`src/rtl/sensor_lcd_scheduler.sv`:
```
// Poll sequencer for the sensor-to-LCD path, 1 MHz I2C clock domain.
// Reads one frame per period, refreshes the LCD only on change, counts errors.
module sensor_lcd_scheduler #(
  parameter int POLL_PERIOD   = 100000,
  parameter int RD_TIMEOUT    = 5000,
  parameter int PARSE_WIN     = 4,
  parameter int DISP_TIMEOUT  = 50000,
  parameter int THRESH        = 100,
  parameter int FORCE_REFRESH = 10
) (
  input  logic       clk_1MHz,
  input  logic       rst_n,
  input  logic       enable,
  output logic       rd_req,
  input  logic       rd_done,
  input  logic       frame_valid,
  input  logic [7:0] frame_data,
  output logic       disp_req,
  input  logic       disp_done,
  output logic [7:0] disp_data,
  output logic       alarm,
  output logic [7:0] err_cnt,
  output logic       busy
);

  localparam int M1 = (POLL_PERIOD > RD_TIMEOUT) ? POLL_PERIOD : RD_TIMEOUT;
  localparam int M2 = (PARSE_WIN > DISP_TIMEOUT) ? PARSE_WIN : DISP_TIMEOUT;
  localparam int MX = (M1 > M2) ? M1 : M2;
  localparam int TW = $clog2(MX + 1);
  localparam int SW = $clog2(FORCE_REFRESH + 1);

  typedef enum logic [4:0] {
    S_WAIT    = 5'b00001,
    S_READ    = 5'b00010,
    S_PARSE   = 5'b00100,
    S_DECIDE  = 5'b01000,
    S_DISPLAY = 5'b10000
  } state_t;

  state_t          state_q, state_d;
  logic [TW-1:0]   timer_q;
  logic [SW-1:0]   skip_q;
  logic [7:0]      sample_q;
  logic            first_q;

  logic            tmr_run;
  logic            tmr_clr;
  logic            err_inc;
  logic            latch;
  logic            refresh;
  logic            skip_inc;

  logic            hit_poll;
  logic            hit_rd;
  logic            hit_parse;
  logic            hit_disp;
  logic            force_hit;
  logic            smp_alarm;

  assign hit_poll  = timer_q == TW'(POLL_PERIOD - 1);
  assign hit_rd    = timer_q == TW'(RD_TIMEOUT - 1);
  assign hit_parse = timer_q == TW'(PARSE_WIN - 1);
  assign hit_disp  = timer_q == TW'(DISP_TIMEOUT - 1);
  assign force_hit = skip_q == SW'(FORCE_REFRESH - 1);
  assign smp_alarm = 32'(sample_q) <= THRESH;

  always_comb begin
    state_d  = state_q;
    tmr_run  = 1'b0;
    err_inc  = 1'b0;
    latch    = 1'b0;
    refresh  = 1'b0;
    skip_inc = 1'b0;
    unique case (1'b1)
      state_q[0]: begin
        tmr_run = enable;
        if (enable && hit_poll)
          state_d = S_READ;
      end
      state_q[1]: begin
        tmr_run = 1'b1;
        // a parsed frame may coincide with rd_done; it wins
        if (frame_valid) begin
          latch   = 1'b1;
          state_d = S_DECIDE;
        end else if (rd_done) begin
          state_d = S_PARSE;
        end else if (hit_rd) begin
          err_inc = 1'b1;
          state_d = S_WAIT;
        end
      end
      state_q[2]: begin
        tmr_run = 1'b1;
        if (frame_valid) begin
          latch   = 1'b1;
          state_d = S_DECIDE;
        end else if (hit_parse) begin
          err_inc = 1'b1;
          state_d = S_WAIT;
        end
      end
      state_q[3]: begin
        if (first_q || sample_q != disp_data || force_hit) begin
          refresh = 1'b1;
          state_d = S_DISPLAY;
        end else begin
          skip_inc = 1'b1;
          state_d  = S_WAIT;
        end
      end
      state_q[4]: begin
        tmr_run = 1'b1;
        if (disp_done) begin
          state_d = S_WAIT;
        end else if (hit_disp) begin
          err_inc = 1'b1;
          state_d = S_WAIT;
        end
      end
      default: state_d = S_WAIT;
    endcase
  end

  // idle timer only advances while polling is permitted
  assign tmr_clr = (state_d != state_q) || (state_q[0] && !enable);

  always_ff @(posedge clk_1MHz or negedge rst_n) begin
    if (!rst_n) begin
      state_q <= S_WAIT;
      timer_q <= '0;
    end else begin
      state_q <= state_d;
      if (tmr_clr)
        timer_q <= '0;
      else if (tmr_run)
        timer_q <= timer_q + 1'b1;
    end
  end

  always_ff @(posedge clk_1MHz or negedge rst_n) begin
    if (!rst_n) begin
      rd_req    <= 1'b0;
      disp_req  <= 1'b0;
      busy      <= 1'b0;
      disp_data <= 8'd0;
      alarm     <= 1'b1;
      err_cnt   <= 8'd0;
      skip_q    <= '0;
      sample_q  <= 8'd0;
      first_q   <= 1'b1;
    end else begin
      rd_req   <= state_d == S_READ;
      disp_req <= state_d == S_DISPLAY;
      busy     <= state_d != S_WAIT;
      if (latch)
        sample_q <= frame_data;
      if (refresh) begin
        disp_data <= sample_q;
        alarm     <= smp_alarm;
        first_q   <= 1'b0;
        skip_q    <= '0;
      end else if (skip_inc) begin
        skip_q <= skip_q + 1'b1;
      end
      if (err_inc && err_cnt != 8'hFF)
        err_cnt <= err_cnt + 8'd1;
    end
  end

endmodule
```
`config.mk`:
```
export PLATFORM = asap7
export DESIGN_NAME = sensor_lcd_scheduler
export DESIGN_NICKNAME = d
export VERILOG_FILES = /design/src/rtl/sensor_lcd_scheduler.sv
export SDC_FILE = /design/constraint.sdc
export NUM_CORES = 1
export LEC_CHECK = 0
export ABC_AREA = 1
export BUFFER_PORTS_ARGS = -buffer_cell BUFx4_ASAP7_75t_R
export CAP_MARGIN = 10
export CORE_UTILIZATION = 66
export CORNER = WC
export CTS_BUF_LIST = BUFx4_ASAP7_75t_R
export DETAILED_ROUTE_END_ITERATION = 10
export HOLD_SLACK_MARGIN = 3.0
export PLACE_DENSITY = 0.88
export SLEW_MARGIN = 20
export SYNTH_ARGS = -nofsm -noshare
export SYNTH_HDL_FRONTEND = slang
export SYNTH_SLANG_ARGS = --single-unit
export TNS_END_PERCENT = 30
```
`constraint.sdc`:
```
# times in ps, capacitances in fF
create_clock -name clk_1MHz -period 1270 [get_ports clk_1MHz]
set_input_delay 190.5 -clock clk_1MHz [delete_from_list [all_inputs] [get_ports clk_1MHz]]
set_output_delay 190.5 -clock clk_1MHz [all_outputs]
set_load 5 [all_outputs]
```
==> results list, run 1 <==
* Final Skew: 7.55 ps
* Total of hold buffers inserted after clock tree synthesis: 0
- For this run, the leading register cell type out of synthesis is DFFASRHQNx1.
- From left edge to right edge, the die measures 10.8 um.
- The worst setup path is launched from a flop.
- Endpoint kind of the worst setup timing path: flop
* Net Sw Frac: 0.347
* Post-DP Area: 58.2 um^2
- Compared with the post-synthesis result, the final layout area differs by 14.3%.
- The number of hold violations in the final report was 0.
* Number of synthesized register bits: 55
- The via count of the first global-routing pass is 3147.
* Hpwl dp: 609 um
* Upper clock frequency limit: 1660 MHz
- Global placer's final weighted congestion: 0.568
- Row count: 32
* Startpoint of the worst hold path: err_cnt[5]
- In this run the mean area of a mapped cell was 0.142 um^2.
* Total routing usage reported by global routing: 0.0837
- Portion of total power attributed to sequential cells: 0.460
- Clock-pin slew was measured on the worst setup and hold paths at 45 ps.
* Hold/Removal Path Class: flop to flop
* Type of the setup path with the least slack: flop to flop
* Number of nets still failing antenna checks after routing: 0
- The max-slew violation count came to 0.
* Setup TNS Final: 0 ps
- Max Cap Violations: 0
- In this run the static leakage power is 0.591 uW.
* Internal: 44.4 uW
- After clock tree synthesis, the setup repair step added 0 buffers.
- The finished cells cover 59.0 um^2.
- Routed via count divided by cell count: 6.10
- In this run the number of H-tree levels came out at 2.
- Of the available clock period, the critical path in the final layout requires 0.476.
* Share of power burned in combinational logic: 0.243
* Source of the critical timing path: timer_q[8]
- In this run the power density over the cells is 1170 mW/mm^2.
* Relative contribution of the clock network to total power: 0.297
- From bottom edge to top edge, the die measures 10.8 um.
- Number of clock buffers inserted by TritonCTS: 5
* Worst Path Max Fanout: 17
- Most numerous cell in the Yosys netlist: INVx1
- Fraction of registers with async set or reset after synthesis: 1.00
- Routed length per placed instance: 1.50 um
- Maximum ir drop on the vdd rail: 0.428 mV
- Portion of synthesized cell area occupied by the leading cell type: 0.404
- Total number of nets in the final design: 463
- In the synthesized netlist, the number of instances is 363.
- After clock tree synthesis, the repair step resized 0 gates.
- Distinct cells, synth: 33
- Maximum number of pins on one net before global-route repair: 56
- Worst slew slack as a fraction of its limit: 0.280
* First DRT Iteration DRCs: 68
- Of the synthesized area, sequential elements account for 0.404.
- Share of final-layout standard cells stronger than drive strength 1: 0.244
* Count of input and output buffers: 33
- Number of detailed-route iterations in the first pass: 4
- Count of synthesis-stage warnings from yosys: 1
- Skew-Pair Late Insertion Delay: 87 ps
- Wire length of the first global-routing pass: 1350 um
- Switch Pwr: 23.9 uW
- Initial core utilization: 0.678
- Total standard cell area after synthesis: 51.6 um^2
* CTS tree: done
- Yosys attributes the largest share of cell area to DFFASRHQNx1, NOR2x1, XOR2x2, NAND2x1, INVx1.
- Clock sink total: 55
- Std-Cell Core Area: 76.0 um^2
- Summed over all layers, the routed wires come to 773 um.
* DRC errors left: 0
* Final Worst Setup Slack: 666 ps
* Setup repair after global routing missed its margin: false
* Req. time, crit path: 1347 ps
- Clock root buffer: BUFx4
* Total vias in the final route: 3137
- Startpoint of the most critical register-to-register path: timer_q[8]
- At the pin with the least slew margin, the transition time is 230 ps.
* Post-synthesis cell type with the largest combined area: DFFASRHQNx1
- Hold Worst Slack: 82.0 ps
- After global routing the overflow that remains totals 0.
* Most frequent cells after synthesis: INVx1, DFFASRHQNx1, NOR2x1
- Io pins: 34
* Die area: 118 um^2
- Data arrives at the worst endpoint at 681 ps.
- Time the worst path needs with I/O delays and setup: 604 ps
* Result of the run: finished, final reports clean
- Pre-CTS WS: 616 ps
- The repair_antennas step left the layout with diodes totalling 0.
- Setup violations remaining at the end of the flow were counted as 0.
* Maximum buffer depth of the clock tree: 2
[power groups by stage]
| stage | clock (uW) | sequential, uW | combinational (uW) |
|---|---|---|---|
| global route | 21.8 | 31.9 | 17.6 |
| CTS | 20.7 | 31.7 | 16.8 |
| floorplan | 0 | 32.2 | 12.6 |
| finish | 20.5 | 31.7 | 16.8 |
| global placement | 0 | 32.5 | 16.5 |
| detailed placement | 0 | 32.6 | 16.7 |
[registers in the layout, indices dropped and copies added, names as in the netlist, 4 cells and up]
signal	flops
timer_q	17
disp_data	8
err_cnt	8
sample_q	8
state_q	5
skip_q	4
[final cells by class]
class | count | area (um^2)
clock inverters | 2 | 0.204
well taps | 64 | 1.87
flip-flops and latches | 55 | 20.8
inverters | 60 | 2.68
fillers | 380 | 17.1
clock buffers | 6 | 0.612
multi-input cells | 237 | 26.8
tie cells | 55 | 2.41
repair buffers | 35 | 3.51
[final timing paths]
check	to	slack (ps)	depth (start not counted)
setup / recovery	timer_q[15]	666	12
hold / removal	err_cnt[5]	82	1
setup reg to reg	timer_q[15]	666	12
hold reg to reg	err_cnt[5]	82	1
max in group asynchronous	first_q	1033	1
min in group asynchronous	sample_q[4]	134	1
[cell usage in the layout (no fill, tap or decap), drive strengths merged, types with 8 or more instances in the layout]
master,instances
NOR2,66
INV,62
DFFASRHQN,55
TIEHI,55
BUF,41
NAND2,36
XOR2,21
AO21,19
NAND3,15
OAI21,15
AND3,12
AOI21,9
NOR3,9
AND2,9
XNOR2,8
[through the flow]
step                      total power (uW)  utilization  cells
after floorplan                       44.8            -    417
after global placement                49.0        0.765    506
after detailed placement              49.3        0.765    506
after CTS                             69.2        0.775    514
after global routing                  71.2        0.775    514
final                                 68.9        0.775    514
[per-layer routing]
metal | vias up | routed length [um] | part of all wire | global-route usage
M1 | 1238 | - | - | -
M2 | 1711 | 279 | 0.36 | 0.184
M3 | 158 | 403 | 0.52 | 0.179
M4 | 30 | 60 | 0.078 | 0.0160
M5 | 0 | 31 | 0.040 | 0.0285
M6 | 0 | 0 | 0 | 0
M7 | - | 0 | 0 | 0
[worst max-delay path, stage by stage (launching register included)]
cell	delay [ps]
DFFASRHQNx1	153
AND2x4	55
NAND2x1	20
NOR2x1	28
NAND3x1	34
NOR2x1	34
NOR2x2	22
NAND2x2	20
NOR2x2	21
NOR2x1	19
OAI21x1	21
BUFx2	115
NOR2x1	49
[cell families (layout without fill, tap and decap cells)]
kind of cell | Yosys count | after routing | share of synthesized area
flip-flops | 55 | 55 | 0.404
AO/OA/AOI/OAI | 48 | 48 | 0.101
buffers and inverters | 70 | 103 | 0.0749
other | 1 | 55 | 0.000848
AND/OR/NAND/NOR | 160 | 160 | 0.329
XOR/XNOR | 29 | 29 | 0.0901
Power figures use the tool's default switching activity.
==> run 2, diff against run 1 <==
- CORE_UTILIZATION: 66 -> 56
- PLACE_DENSITY: 0.88 -> 0.79
- clock period: 1270 -> 520 ps (I/O delays scaled with it)
==> results list, run 2 (synthesized netlist as in run 1, its figures left out) <==
* Most used cells in the layout excluding fill and tap cells: INVx1, DFFASRHQNx1, TIEHIx1, NOR2x1, BUFx4
- The final routed wirelength across all metal layers came to 815 um (+5.4%).
* Io pins: 34 (unchanged)
- The part of the cycle the worst path needs is 0.975 (+0.499).
- Signed area change from the synthesized netlist to the final layout: 19.4%
- The number of H-tree levels was 2 (unchanged).
* Max Cap Violations: 0 (unchanged)
* Net Sw Frac: 0.344 (-0.00342)
* Clock sink total: 55 (unchanged)
- Number of detailed-route iterations in the first pass: 3 (-1)
- The average wire length per cell after detail routing came to 1.48 um (-1.6%).
* Count of non-filler cells in the finished layout: 551 (+7.2%)
- The DRC violation count after routing came to 0 (unchanged).
- In this run the worst hold path is classified as input pin to flop.
* Signal arrival time at the worst endpoint: 563 ps (-119 ps)
- The number of fill cells in the layout is 496 (+31%).
- The clock period minus worst slack was 507 ps (-97.1 ps).
* Routed via count divided by cell count: 5.83 (-4.5%)
- Commonest non-fill, non-tap cell in the layout: INVx1
- The via count of the first global-routing pass came to 3040 (-3.4%).
- Areal power density over the cells: 2710 mW/mm^2 (+130%)
- Global placer's final weighted congestion: 0.585 (+3.1%)
- Total power: 167 uW (+140%)
- Internal: 109 uW (+150%)
* Type of the setup path with the least slack: flop to flop
- Total number of nets in the final design: 494 (+6.7%)
* Floorplan die width: 11.6 um (+7.0%)
- Number of nets still failing antenna checks after routing: 0 (unchanged)
- Share of power burned in combinational logic: 0.253 (+0.010)
* Finish-stage setup viols: 0 (unchanged)
- The number of placed instances, taps included was 528 (+4.3%).
- The antenna diode count was 0 (unchanged).
* Height of the die: 11.6 um (+7.0%)
- The endpoint required time on the critical path came to 576 ps (-772 ps).
- The setup skew after layout is 6.68 ps (-0.870 ps).
- The worst IR drop on VDD came to 1.18 mV (+180%).
- Result of the run: finished, final reports clean
- Leakage: 0.647 uW (+9.5%)
- CP startpoint kind: flop
- TritonCTS built the clock tree.
- Die area: 135 um^2 (+14%)
* Skew-Pair Late Insertion Delay: 85 ps (-2 ps)
* Hold violation count in the final report: 0 (unchanged)
* Total routing usage reported by global routing: 0.0758 (-0.00791)
* Upper clock frequency limit: 1970 MHz (+19%)
- The max-slew violation count was 0 (unchanged).
- Number of flip-flops under the largest register name: 17 (unchanged)
* Worst slew slack as a fraction of its limit: 0.379 (+0.0984)
* Relative contribution of the clock network to total power: 0.289 (-0.008)
- Maximum buffer depth of the clock tree: 2 (unchanged)
* Worst Path Max Fanout: 9 (-8)
- GRT Residual Overflow: 0 (unchanged)
- The maximum number of pins on one net before global-route repair came to 56 (unchanged).
- Setup repair after global routing missed its margin: true
- The starting density of the core was 0.571 (-0.107).
- Row count: 35 (+9.4%)
* Register clock-pin slew on the reported worst setup and hold paths: 45 ps (about the same)
- Ranked by flip-flop count, first place goes to timer_q.
* Portion of total power attributed to sequential cells: 0.458 (-0.002)
- Total vias in the final route: 3212 (+2.4%)
- Number of clock buffers inserted by TritonCTS: 5 (unchanged)
- STA classifies the critical path endpoint as a flop.
- The share of post-route cells with drive strength above 1 is 0.293 (+0.0487).
- First DRT Iteration DRCs: 52 (-24%)
- Hpwl dp: 637 um (+4.6%)
- CTS placed an instance of BUFx4 at the clock tree root.
- Std-Cell Core Area: 90.3 um^2 (+19%)
- Slew at the pin with the worst max-slew slack: 199 ps (-31.5 ps)
* Count of input and output buffers: 33 (unchanged)
* Switch Pwr: 57.5 uW (+140%)
- Wire length of the first global-routing pass: 1360 um (+0.67%)
run 2: cell count changes in the layout (fill, tap and decap cells not counted), sizes merged:
| cell | change |
|---|---|
| BUF | +31 |
run 2: path summary, 6_finish.rpt:
check / startpoint / end / slack, ps / cells after the start
worst max-delay path: timer_q[7] / timer_q[16] / 13 / 11
worst min-delay path: frame_valid / state_q[2] / 20 / 2
worst max register to register: timer_q[7] / timer_q[16] / 13 / 11
worst min register to register: err_cnt[5] / err_cnt[5] / 82 / 1
max in group asynchronous: rst_n / alarm / 394 / 1
min in group asynchronous: rst_n / err_cnt[3] / 22 / 1
run 2: cell type report:
class                           count  area (um^2)  area share
Inverter                           60         2.68      0.0435
Clock inverter                      2        0.160     0.00260
Multi-Input combinational cell    237         26.8       0.436
Clock buffer                        6        0.612     0.00994
Tap cell                           70         2.04      0.0331
Sequential cell                    55         20.8       0.338
Tie cell                           55         2.41      0.0390
Timing Repair Buffer               66         6.02      0.0977
run 2: per-layer routing:
layer,GRT usage,up-vias,wire length [um]
M7,0,-,0
M2,0.173,1757,308
M6,0,0,0
M3,0.160,123,426
M5,0.0217,0,26
M4,0.0157,32,52
M1,-,1300,-
run 2: metrics by stage:
step	setup TNS (ps)	hold WS (ps)	instance area, um^2	worst slack (ps)	utilization
5_1_grt	-9.69	14.0	61.6	-6.99	0.682
4_1_cts	0	16.9	60.4	3.69	0.669
6_report	0	19.8	61.6	13.2	0.682
3_5_place_dp	0	82.8	59.6	7.56	0.660
2_1_floorplan	-2.92	35.2	54.0	-2.92	-
3_3_place_gp	0	80.9	59.6	17.5	0.660
run 2: timing repair:
action	in CTS	in global routing
setup endpoints to repair	0	17
hold buffers	0	0
hold endpoints to repair	0	0
resized for setup	0	1
setup buffers	0	15
run 2: power groups by stage:
stage	registers [uW]	logic [uW]	clock network, uW
3_3_place_gp	78.7	41.3	0
6_report	76.7	42.3	48.3
5_1_grt	77.1	44.5	52.3
4_1_cts	76.8	41.8	49.5
2_1_floorplan	78.6	30.2	0
3_5_place_dp	78.8	41.7	0
run 2: worst max-delay path, cell delays in order, from the launching register on:
cell and delay, ps:
DFFASRHQNx1 121, INVx2 44, NAND2x1 26, OR3x1 58, NOR3x1 33, NOR2x2 25, NAND2x2 26, NOR2x2 23
NOR2x1 19, OAI21x1 26, BUFx6f 45, AOI21x1 24
